$ cat src/rtl/usb_dpll.sv
// usb_dpll: oversampling digital PLL for the USB receive path. Recovers bit
// timing from d/se0, emits retimed bits on q/en and flags end-of-packet on eop.
module usb_dpll #(
  parameter int OSR          = 4,
  parameter int EOP_SE0_BITS = 2
) (
  input  logic       clk,
  input  logic       reset,
  input  logic       d,
  input  logic       se0,
  input  logic       usb_full_speed,
  output logic       q,
  output logic       en,
  output logic       eop,
  output logic       active,
  output logic       phase_err,
  output logic [1:0] state_dbg
);

  // Handshake: en is a valid-only strobe with no backpressure; the consumer
  // must take q in the single cycle en is high. eop is a separate strobe.

  localparam int            PW      = $clog2(OSR);
  localparam logic [PW-1:0] HALF    = PW'(OSR / 2);
  localparam logic [PW-1:0] LAST    = PW'(OSR - 1);
  localparam logic [PW-1:0] LAST_M1 = PW'(OSR - 2);
  localparam logic [1:0]    EOP_MIN = 2'(EOP_SE0_BITS);

  typedef enum logic [1:0] {
    S_IDLE = 2'd0,
    S_RUN  = 2'd1,
    S_SE0  = 2'd2
  } state_t;

  state_t        state, state_nx;
  logic [PW-1:0] ph, ph_nx, ph_inc, ph_skip;
  logic [1:0]    se0_cnt, se0_cnt_nx;
  logic          d_prev, se0_prev;
  logic          j, k, edge_det, sample, eop_ok;
  logic          q_nx, en_nx, eop_nx, perr_nx;

  assign j        = (usb_full_speed ? d : ~d) & ~se0;
  assign k        = ~j & ~se0;
  assign edge_det = (d != d_prev) & ~se0 & ~se0_prev;
  assign eop_ok   = (se0_cnt >= EOP_MIN);
  assign ph_inc   = (ph == LAST) ? '0 : ph + 1'b1;
  assign ph_skip  = (ph == LAST) ? PW'(1) : (ph == LAST_M1) ? '0 : ph + 2'd2;

  always_comb begin
    ph_nx = ph_inc;
    if (state == S_IDLE) begin
      ph_nx = k ? PW'(1) : '0;
    end else if (state == S_RUN && edge_det) begin
      if (ph != '0 && ph < HALF) ph_nx = ph;
      else if (ph > HALF)        ph_nx = ph_skip;
    end
  end

  // The decision is taken as ph is about to reach OSR/2, so the registered
  // q/en are presented while ph == OSR/2. Hold/skip can never jump over it.
  assign sample = (state != S_IDLE) && (ph_nx == HALF);

  always_ff @(posedge clk or posedge reset) begin
    if (reset) begin
      state     <= S_IDLE;
      ph        <= '0;
      se0_cnt   <= 2'd0;
      d_prev    <= 1'b0;
      se0_prev  <= 1'b0;
      q         <= 1'b0;
      en        <= 1'b0;
      eop       <= 1'b0;
      active    <= 1'b0;
      phase_err <= 1'b0;
    end else begin
      state     <= state_nx;
      ph        <= ph_nx;
      se0_cnt   <= se0_cnt_nx;
      d_prev    <= d;
      se0_prev  <= se0;
      q         <= q_nx;
      en        <= en_nx;
      eop       <= eop_nx;
      active    <= (state_nx != S_IDLE);
      phase_err <= perr_nx;
    end
  end

  always_comb begin
    state_nx = state;
    case (state)
      S_IDLE:  if (k) state_nx = S_RUN;
      S_RUN:   if (sample && se0) state_nx = S_SE0;
      S_SE0:   if (sample && !se0) state_nx = (j && eop_ok) ? S_IDLE : S_RUN;
      default: state_nx = S_IDLE;
    endcase
  end

  always_comb begin
    q_nx       = q;
    en_nx      = 1'b0;
    eop_nx     = 1'b0;
    perr_nx    = 1'b0;
    se0_cnt_nx = se0_cnt;
    case (state)
      S_IDLE: se0_cnt_nx = 2'd0;
      S_RUN: begin
        perr_nx = edge_det && (ph == HALF);
        if (sample) begin
          if (se0) begin
            se0_cnt_nx = 2'd1;
          end else begin
            q_nx  = d;
            en_nx = 1'b1;
          end
        end
      end
      S_SE0: begin
        if (sample) begin
          if (se0) begin
            se0_cnt_nx = (se0_cnt == 2'd3) ? 2'd3 : se0_cnt + 2'd1;
          end else if (j && eop_ok) begin
            eop_nx = 1'b1;
          end else begin
            q_nx  = d;
            en_nx = 1'b1;
          end
        end
      end
      default: se0_cnt_nx = 2'd0;
    endcase
  end

  assign state_dbg = state;

endmodule

$ cat config.mk
export PLATFORM = ihp-sg13g2
export DESIGN_NAME = usb_dpll
export DESIGN_NICKNAME = d
export VERILOG_FILES = /design/src/rtl/usb_dpll.sv
export SDC_FILE = /design/constraint.sdc
export NUM_CORES = 1
export LEC_CHECK = 0
export BUFFER_PORTS_ARGS = -buffer_cell sg13g2_buf_1
export CORE_AREA = 17 17 80 83
export DETAILED_ROUTE_END_ITERATION = 8
export DIE_AREA = 0 0 97 100
export PLACE_DENSITY_LB_ADDON = 0.3
export SLEW_MARGIN = 20
export SYNTH_ARGS = -nofsm -noshare
export SYNTH_HDL_FRONTEND = slang
export SYNTH_SLANG_ARGS = --single-unit
$ cat constraint.sdc
create_clock -name clk -period 1 [get_ports clk]
set_input_delay 0.2 -clock clk [delete_from_list [all_inputs] [get_ports clk]]
set_output_delay 0.2 -clock clk [all_outputs]
set_load 0.05 [all_outputs]
==> results.toml, run 1 <==
[detailed_routing]
via_count = 470
drtPass1Iterations = 4
drc = 0
post_drt_wl_per_cell_um = 22.4
postRouteAntennaNets = 0
drt-total-wl_mm = 1.86
viasPerCell = 5.66
drt-initial-drc-count = 68

[die]
rows = 16
die_area_mm2 = 0.00970
initial_core_util_pct = 28.6
fp.dieH_um = 100
core_area_mm2 = 0.00377
tap_cells = 0
fp.dieW_um = 97
io_pins = 12

[pwr]
clkPwrFrac_pct = 9.6
p_int_mw = 1.21
ir_drop_mv = 4.38
seqPwrFrac_pct = 55.3
leakage_nw = 157
p_sw_uw = 549
powerDensity_mw_per_mm2 = 1360
power_frac_comb_pct = 35.1
switching_share_pct = 31.2

[global_route]
antenna_found_initial = 0
grt-busiest-layer = "Metal2"
grt_pass1_vias = 460
grt_overflow = 0
use_metal3_pct = 4.37
metal4_usage_pct = 0
track_usage_pct = 2.74
grt_max_degree = 9
use_metal2_pct = 6.98
grt_pass1_wl_mm = 2.82

[timing]
relSlewSlack_pct = 91.1
rsz0062_at_grt = "yes"
skew_ps = 1.11
setup_violations = 0
drv_slew = 0
hold_viol = 0
max_freq_ghz = 1.04
drv_fanout = 0
fin_ws_ps = 38.4
finalCritPeriodShare_pct = 96.2
min_period_ps = 962
worst_slew_pin_slew_ps = 224
setup_tns_ps = 0

[finish]
area_growth_pct = 19.7
fill_cells = 255
antenna_cells = 0
nets = 89
final_layout_size_suffix_gt1_share_pct = 14.5

[yosys]
syn_avg_cell_area_um2 = 18.9
syn-num-nets = 62
synthCells = 57
synth_ff_type = "dfrbpq_1"
ys_ff_latch = 13
synth.most_common_cell = "dfrbpq_1"
synth_top_cell_by_area = "dfrbpq_1"
ys_warn_count = 1
synth.top_cells.by_area = "dfrbpq_1 59%, a21o_1 4.7%, nand2b_1 4.2%"
yosysTopAreaCellShare_pct = 59.0
netlist_area_mm2 = 0.00108
synth_common_cells = "13 x dfrbpq_1, 5 x nand2b_1, 5 x o21ai_1"
yosysUniqueCellTypes = 21
yosysSeqAreaShare_pct = 59.0

[clock_network]
ctsRootBufferMaster = "buf_2"
cts_tree = "built"
numClockSinks = 13
htreeDepth = 1
cts.path.max_buffers = 2
clock_latency_ps = 170
cts_buffers = 3
clk_pin_slew_ps = 70
holdBufCountCts = 0

[worst_setup_path]
required_ps = 1060
worstPathMaxFanout = 7
ff2ff_setup_slack_ps = 40
crit_path_end_kind = "flop"
worstSetupPathType = "reg -> reg"
rr_worst_depth = 4
start_kind = "flop"
r2r-end = "q$_DFFE_PP0P_"
timing.rr.start = "state_dbg[1]$_DFF_PP0_"
critPathArrivalTime_ps = 1020

[place]
dp_hpwl_mm = 1.45
post-place-ws_ps = 3.65
place_congestion = 0.458
portBuffers = 11

[min_path]
hold_class = "in -> reg"
hold_path_depth = 1
hold_path_end = "d_prev$_DFF_PP0_"
holdCritStartpoint = "d"

[run]
drv_cap = 0

[outcome]
status = "complete, no violations"
[stage by stage]
step	total power, mW	area (um2)	util, %	std cells	hold WS (ps)
2_1_floorplan	1.41	1080	-	57	232
3_3_place_gp	1.57	1230	32.6	77	279
3_5_place_dp	1.58	1230	32.6	77	290
4_1_cts	1.74	1260	33.5	81	155
5_1_grt	1.85	1290	34.2	83	155
6_report	1.76	1290	34.2	83	160
[cell families after synthesis]
logic type	share of synthesized area, %
multiplexers	1.68
flip-flops	59.0
buffers and inverters	1.51
AO/OA/AOI/OAI	12.4
XOR/XNOR	2.69
AND/OR/NAND/NOR	22.7
[layer usage]
metal | wire length [um] | share of wire, %
Metal5 | 0 | 0
Metal2 | 923 | 50
Metal3 | 894 | 48
Metal4 | 40 | 2.2
[placed cells by master (no fill, tap or decap), drive strengths merged]
cell,Yosys,routed
buf,0,25
dfrbpq,13,13
nand2b,6,6
o21ai,5,5
nand2,4,4
a21o,4,4
inv,3,4
nor2,3,3
nor2b,3,3
a21oi,3,3
nor3,3,3
xnor2,2,2
or2,1,1
or4,1,1
a22oi,1,1
nand3,1,1
nand4,1,1
and4,1,1
nand3b,1,1
mux2,1,1
[registers in the layout, indices dropped and copies added, names as in the netlist]
signal / cells
phase_err: 1
d_prev: 1
state_dbg: 2
active: 1
q: 1
eop: 1
ph: 2
en: 1
se0_cnt: 2
se0_prev: 1
[cell type report]
| class | count | area [um2] | share of cell area (%) |
|---|---|---|---|
| Clock buffer | 3 | 27.2 | 2.11 |
| Timing Repair Buffer | 22 | 163 | 12.6 |
| Sequential cell | 13 | 640 | 49.6 |
| Multi-Input combinational cell | 41 | 439 | 34.0 |
| Clock inverter | 1 | 5.44 | 0.421 |
| Inverter | 3 | 16.3 | 1.26 |
[repair_timing]
item,4_1_cts,5_1_grt
setup buffers,0,2
resized for setup,0,2
setup endpoints to repair,0,2
[critical path: stages, from the launching register on]
cell and delay, ps:
dfrbpq_2 230, nand2b_2 150, or4_1 240, and4_2 120, mux2_1 120
[power by group through the flow]
stage / logic (mW) / registers (mW) / clock network [mW]
after floorplan: 0.289 / 1.12 / 0
after global placement: 0.586 / 0.988 / 0
after detailed placement: 0.590 / 0.991 / 0
after CTS: 0.594 / 0.974 / 0.174
after global routing: 0.670 / 0.986 / 0.195
final: 0.618 / 0.973 / 0.169
[worst max-delay path by stage]
stage / from / end
CTS: state_dbg[1]$_DFF_PP0_ / q$_DFFE_PP0P_
floorplan: state_dbg[0]$_DFF_PP0_ / q$_DFFE_PP0P_
global route: state_dbg[1]$_DFF_PP0_ / q$_DFFE_PP0P_
detailed placement: d / q$_DFFE_PP0P_
finish: state_dbg[1]$_DFF_PP0_ / q$_DFFE_PP0P_
global placement: d / q$_DFFE_PP0P_
(Power assumes the default switching activity.)
==> inputs of run 2 (changes only) <==
--- a/config.mk
+++ b/config.mk
@@ -5,10 +5,11 @@
 export SDC_FILE = /design/constraint.sdc
 export NUM_CORES = 1
 export LEC_CHECK = 0
-export BUFFER_PORTS_ARGS = -buffer_cell sg13g2_buf_1
+export ABC_AREA = 1
 export CORE_AREA = 17 17 80 83
 export DETAILED_ROUTE_END_ITERATION = 8
 export DIE_AREA = 0 0 97 100
+export DONT_BUFFER_PORTS = 1
 export PLACE_DENSITY_LB_ADDON = 0.3
 export SLEW_MARGIN = 20
 export SYNTH_ARGS = -nofsm -noshare
==> run 2 against run 1 <==
Against the previous run:
- the flow now finishes with violations (negative setup slack)
- total power up 2.1%
- utilization is 1.6 points higher
- critical path depth is 8 higher
- combinational power shrank 3.9%
- critical path type unchanged
- maximum frequency is 6.5% lower
==> results.toml, run 2 <==
[die]
core_area_mm2 = 0.00377
tap_cells = 0
rows = 16
initial_core_util_pct = 30.0
fp.dieW_um = 97
fp.dieH_um = 100
io_pins = 12
die_area_mm2 = 0.00970

[yosys]
yosysUniqueCellTypes = 18
synth.top_cells.by_area = "dfrbpq_1 56%, nand3_1 7.2%, a21oi_2 5.1%"
yosysSeqAreaShare_pct = 56.2
ys_ff_latch = 13
yosysTopAreaCellShare_pct = 56.2
synth_ff_type = "dfrbpq_1"
synth_top_cell_by_area = "dfrbpq_1"
ys_warn_count = 1
synthCells = 68
synth_common_cells = "13 x dfrbpq_1, 10 x inv_1, 9 x nand3_1"
synth.most_common_cell = "dfrbpq_1"
netlist_area_mm2 = 0.00113
syn_avg_cell_area_um2 = 16.7
syn-num-nets = 73

[global_route]
grt_pass1_vias = 529
grt_pass1_wl_mm = 3.16
track_usage_pct = 3.11
grt_max_degree = 9
grt_overflow = 0
antenna_found_initial = 0

[place]
post-place-ws_ps = -9.91
dpl_cell_area_mm2 = 0.00124
place_congestion = 0.436
dp_hpwl_mm = 1.42
portBuffers = 0

[worst_setup_path]
r2r-end = "se0_cnt[1]$_DFFE_PP0P_"
worstSetupPathType = "reg -> reg"
worst_path_max_delay_cell = "dfrbpq_2"
crit_chain = "inv_4 > nand2_2 > nor2_2 > nand2_2 > nand3_1 > a21oi_2 > nand2_2 > nor2_2 > inv_2 > nand2_2 > nand2b_2 > nand2_2"
crit_top_cell = "nand2_2"
required_ps = 1060
ff2ff_setup_slack_ps = -30
start_kind = "flop"
timing.rr.start = "state_dbg[1]$_DFF_PP0_"
crit_path_end_kind = "flop"
worstPathMaxFanout = 4
critPathArrivalTime_ps = 1090
cpPeakStageDelay_ps = 220
rr_worst_depth = 12

[timing]
finalCritPeriodShare_pct = 103
rsz0062_at_grt = "yes"
drv_fanout = 0
hold_viol = 0
fin_ws_ps = -28.3
max_freq_ghz = 0.972
min_period_ps = 1030
skew_ps = 7.73
setup_violations = 3
hold_slack_ps = 38.7
worst_slew_pin_slew_ps = 246
relSlewSlack_pct = 90.2
drv_slew = 0

[pwr]
leakage_nw = 155
power_frac_comb_pct = 33.0
switching_share_pct = 33.8
ir_drop_mv = 5.56
clkPwrFrac_pct = 9.6
p_int_mw = 1.19
seqPwrFrac_pct = 57.3
powerDensity_mw_per_mm2 = 1330
power_mw = 1.80
p_sw_uw = 609

[finish]
final_common_cell = "buf_1"
final_core_util_pct = 35.9
stdcell_area_mm2 = 0.00135
nets = 98
fill_cells = 250
multi_input_area_um2 = 443
layout_common_cells = "17 x buf_1, 11 x dfrbpq_1, 10 x inv_1, 9 x nand3_1, 8 x nand2_2"
antenna_cells = 0
seq_area_um2 = 640
final_layout_size_suffix_gt1_share_pct = 33.7
area_growth_pct = 19.4

[clock_network]
ctsRootBufferMaster = "buf_2"
cts_buffers = 3
clk_pin_slew_ps = 80
clock_latency_ps = 180
numClockSinks = 13
htreeDepth = 1
cts.path.max_buffers = 2
cts_tree = "built"

[outcome]
status = "finished with violations"
violations = "negative setup slack"

[min_path]
hold_path_depth = 0
hold_path_end = "se0_prev$_DFF_PP0_"
holdCritStartpoint = "se0"
hold_class = "in -> reg"

[detailed_routing]
drt-total-wl_mm = 1.85
drt-initial-drc-count = 27
viasPerCell = 5.34
via_count = 491
drc = 0
post_drt_wl_per_cell_um = 20.1
drtPass1Iterations = 4
postRouteAntennaNets = 0

[run]
drv_cap = 0
run 2: cell types whose count changed in the layout (fill, tap and decap cells not counted), moves of 2 or more:
cell	change
buf_1	-3
a21oi_1	-3
nand2b_1	-2
nand2_2	+8
inv_2	+3
a21oi_2	+4
nor2_2	+4
nand3_1	+8
a21o_1	-4
o21ai_1	-3
inv_1	+6
nor2b_1	-2
run 2: kinds of logic after synthesis:
| group | Yosys count | synth area share [%] |
|---|---|---|
| flip-flops | 13 | 56.2 |
| buffers and inverters | 13 | 7.04 |
| AO/OA/AOI/OAI | 6 | 6.72 |
| XOR/XNOR | 2 | 2.56 |
| AND/OR/NAND/NOR | 34 | 27.5 |
run 2: power by group through the flow:
stage               sequential (mW)  combinational, mW  clock, mW
finish                         1.03              0.594      0.173
global route                   1.04              0.674      0.202
CTS                            1.03              0.561      0.179
detailed placement             1.04              0.539          0
global placement               1.04              0.534          0
floorplan                      1.09              0.325          0
run 2: worst max path at each step:
stage          cells past startpoint              startpoint                     end  slack, ps
2_1_floorplan                     12  state_dbg[1]$_DFF_PP0_  se0_cnt[1]$_DFFE_PP0P_        -60
3_3_place_gp                      10                       d  se0_cnt[1]$_DFFE_PP0P_         -3
3_5_place_dp                      10                       d  se0_cnt[1]$_DFFE_PP0P_        -10
4_1_cts                           12  state_dbg[1]$_DFF_PP0_  se0_cnt[1]$_DFFE_PP0P_        -20
5_1_grt                           10  state_dbg[1]$_DFF_PP0_        active$_DFF_PP0_       -120
6_report                          12  state_dbg[1]$_DFF_PP0_  se0_cnt[1]$_DFFE_PP0P_        -30
run 2: stage by stage:
step,std cells,setup TNS [ps]
floorplan,68,-166
global placement,80,-3.39
global route,92,-587
CTS,92,-31.1
detailed placement,80,-10.4
finish,92,-46.2
run 2: layer usage:
metal   up-vias  wire length [um]  track usage (%)  part of all wire, %
Metal5        -                 0                0                    0
Metal4        0                32                0                  1.7
Metal3        9               758             4.29                   41
Metal2      214              1060             8.84                   57
Metal1      268                 -                -                    -
run 2: area by class of cell:
class	count	area share (%)
Sequential cell	13	47.3
Multi-Input combinational cell	42	32.7
Timing Repair Buffer	20	11.5
Inverter	13	6.03
Clock buffer	3	2.01
Clock inverter	1	0.402
run 2: critical path: cells and delay by family, from the launching register on:
| kind | cells | cell delay [ps] |
|---|---|---|
| AO/OA/AOI/OAI | 1 | 90 |
| buffers and inverters | 2 | 90 |
| AND/OR/NAND/NOR | 9 | 520 |
| flip-flops | 1 | 220 |
run 2: timing repair:
action                     CTS  global route
pin swaps                    2             1
setup endpoints to repair    3             9
setup buffers                8             2
resized for setup            1             6
hold buffers                 0             0
==> inputs of run 3 (changes only) <==
--- a/config.mk
+++ b/config.mk
@@ -5,11 +5,11 @@
 export SDC_FILE = /design/constraint.sdc
 export NUM_CORES = 1
 export LEC_CHECK = 0
-export ABC_AREA = 1
 export CORE_AREA = 17 17 80 83
 export DETAILED_ROUTE_END_ITERATION = 8
 export DIE_AREA = 0 0 97 100
 export DONT_BUFFER_PORTS = 1
+export GPL_TIMING_DRIVEN = 0
 export PLACE_DENSITY_LB_ADDON = 0.3
 export SLEW_MARGIN = 20
 export SYNTH_ARGS = -nofsm -noshare
==> run 3 against run 2 <==
Against the previous run:
- the run still ends with negative setup slack unresolved
- wire length is 1.6% higher
- cell area decreased by 7.4%
- sequential cell count is the same
- hold slack gained 1.2 ps
- combinational power decreased by 20%
- global-route usage down 0.33 points
- largest cell class unchanged
==> results.toml, run 3 (synthesis results as in run 1) <==
[outcome]
status = "finished with violations"
violations = "negative setup slack"

[die]
core_area_mm2 = 0.00377
die_area_mm2 = 0.00970
io_pins = 12
tap_cells = 0
fp.dieH_um = 100
initial_core_util_pct = 28.6
rows = 16
fp.dieW_um = 97

[clock_network]
clock_latency_ps = 180
ctsRootBufferMaster = "buf_2"
cts_tree = "built"
numClockSinks = 13
cts.path.max_buffers = 2
htreeDepth = 1
clk_pin_slew_ps = 80
cts_buffers = 3

[timing]
fin_ws_ps = -82.5
rsz0062_at_grt = "yes"
hold_slack_ps = 39.9
relSlewSlack_pct = 90.6
min_period_ps = 1080
drv_fanout = 0
hold_viol = 0
drv_slew = 0
setup_tns_ps = -246
skew_ps = 13.7
max_freq_ghz = 0.924
finalCritPeriodShare_pct = 108
worst_slew_pin_slew_ps = 237
setup_violations = 7

[worst_setup_path]
ff2ff_setup_slack_ps = -80
cp-startpoint = "state_dbg[1]$_DFF_PP0_"
worstSetupPathType = "reg -> reg"
crit_path_end_kind = "flop"
worstPathMaxFanout = 7
rr_worst_depth = 4
crit_chain = "nand2b_2 > or4_1 > and4_2 > mux2_1"
worst_path_max_delay_cell = "dfrbpq_2"
endpoint = "q$_DFFE_PP0P_"
critPathArrivalTime_ps = 1140
r2r-end = "q$_DFFE_PP0P_"
timing.rr.start = "state_dbg[1]$_DFF_PP0_"
required_ps = 1050
cpPeakStageDelay_ps = 290
start_kind = "flop"

[global_route]
antenna_found_initial = 0
grt_max_degree = 9
grt_pass1_vias = 442
grt_overflow = 0
grt_pass1_wl_mm = 2.78
track_usage_pct = 2.77

[place]
portBuffers = 0
place_congestion = 0.453
dp.cells = 59
dpl_cell_area_mm2 = 0.00110
post-place-ws_ps = -119
dp_hpwl_mm = 1.21

[pwr]
ir_drop_mv = 9.92
power_mw = 1.78
leakage_nw = 162
powerDensity_mw_per_mm2 = 1420

[finish]
fin_cells = 75
area_growth_pct = 16.1
final_layout_size_suffix_gt1_share_pct = 22.7
nets = 81
fill_cells = 245
stdcell_area_mm2 = 0.00125
layout_common_cells = "11 x dfrbpq_1, 11 x buf_1, 6 x buf_2, 5 x nand2b_1, 5 x o21ai_1"
final_core_util_pct = 33.2
antenna_cells = 0

[detailed_routing]
route.metal3.wl_um = 918
drt-total-wl_mm = 1.88
drtPass1Iterations = 4
viasPerCell = 6.33
drt-initial-drc-count = 63
drc = 0
via_count = 475
route.metal4.wl_um = 50
postRouteAntennaNets = 0
post_drt_wl_per_cell_um = 25.1
drt-metal2-wl_um = 912

[min_path]
hold_class = "in -> reg"

[run]
drv_cap = 0
## run 3: cell types whose count changed in the layout (fill, tap and decap cells not counted), moves of 4 or more
cell / delta
a21o_1: +4
buf_1: -6
inv_1: -6
nand2_2: -7
nand3_1: -8
## run 3: power breakdown
part	total, mW	internal, mW	switching (mW)
Combinational	0.476	0.246	0.230
Clock	0.168	0.0634	0.105
Sequential	1.13	0.908	0.226
Total	1.78	1.22	0.562
## run 3: final cells by class
type / count / area [um2] / area share, %
repair buffers: 14 / 107 / 8.54
inverters: 3 / 16.3 / 1.30
clock inverters: 1 / 5.44 / 0.434
multi-input cells: 41 / 457 / 36.5
clock buffers: 3 / 27.2 / 2.17
flip-flops and latches: 13 / 640 / 51.1
## run 3: timing repair
action | CTS | global route
endpoints found under the setup margin | 10 | 10
resized for setup | 6 | 3
endpoints found under the hold margin | 0 | 0
setup buffers | 8 | 4
hold buffers | 0 | 0
pin swaps | 4 | 5
## run 3: worst max-delay path, delay by kind of cell (launching register included)
kind	cells	cell delay (ps)
flip-flops	1	290
multiplexers	1	120
AND/OR/NAND/NOR	3	540
## run 3: worst min-delay path by stage
stage / start / end / slack, ps / cells past startpoint
global placement: d / d_prev$_DFF_PP0_ / 230 / 0
floorplan: d / d_prev$_DFF_PP0_ / 230 / 0
CTS: d / d_prev$_DFF_PP0_ / 30 / 0
global route: d / d_prev$_DFF_PP0_ / 10 / 0
finish: d / d_prev$_DFF_PP0_ / 40 / 0
detailed placement: d / d_prev$_DFF_PP0_ / 230 / 0
## run 3: routing by layer
| layer | share of wire (%) | track usage, % |
|---|---|---|
| Metal5 | 0 | 0 |
| Metal4 | 2.7 | 0 |
| Metal3 | 49 | 4.90 |
| Metal2 | 48 | 6.39 |
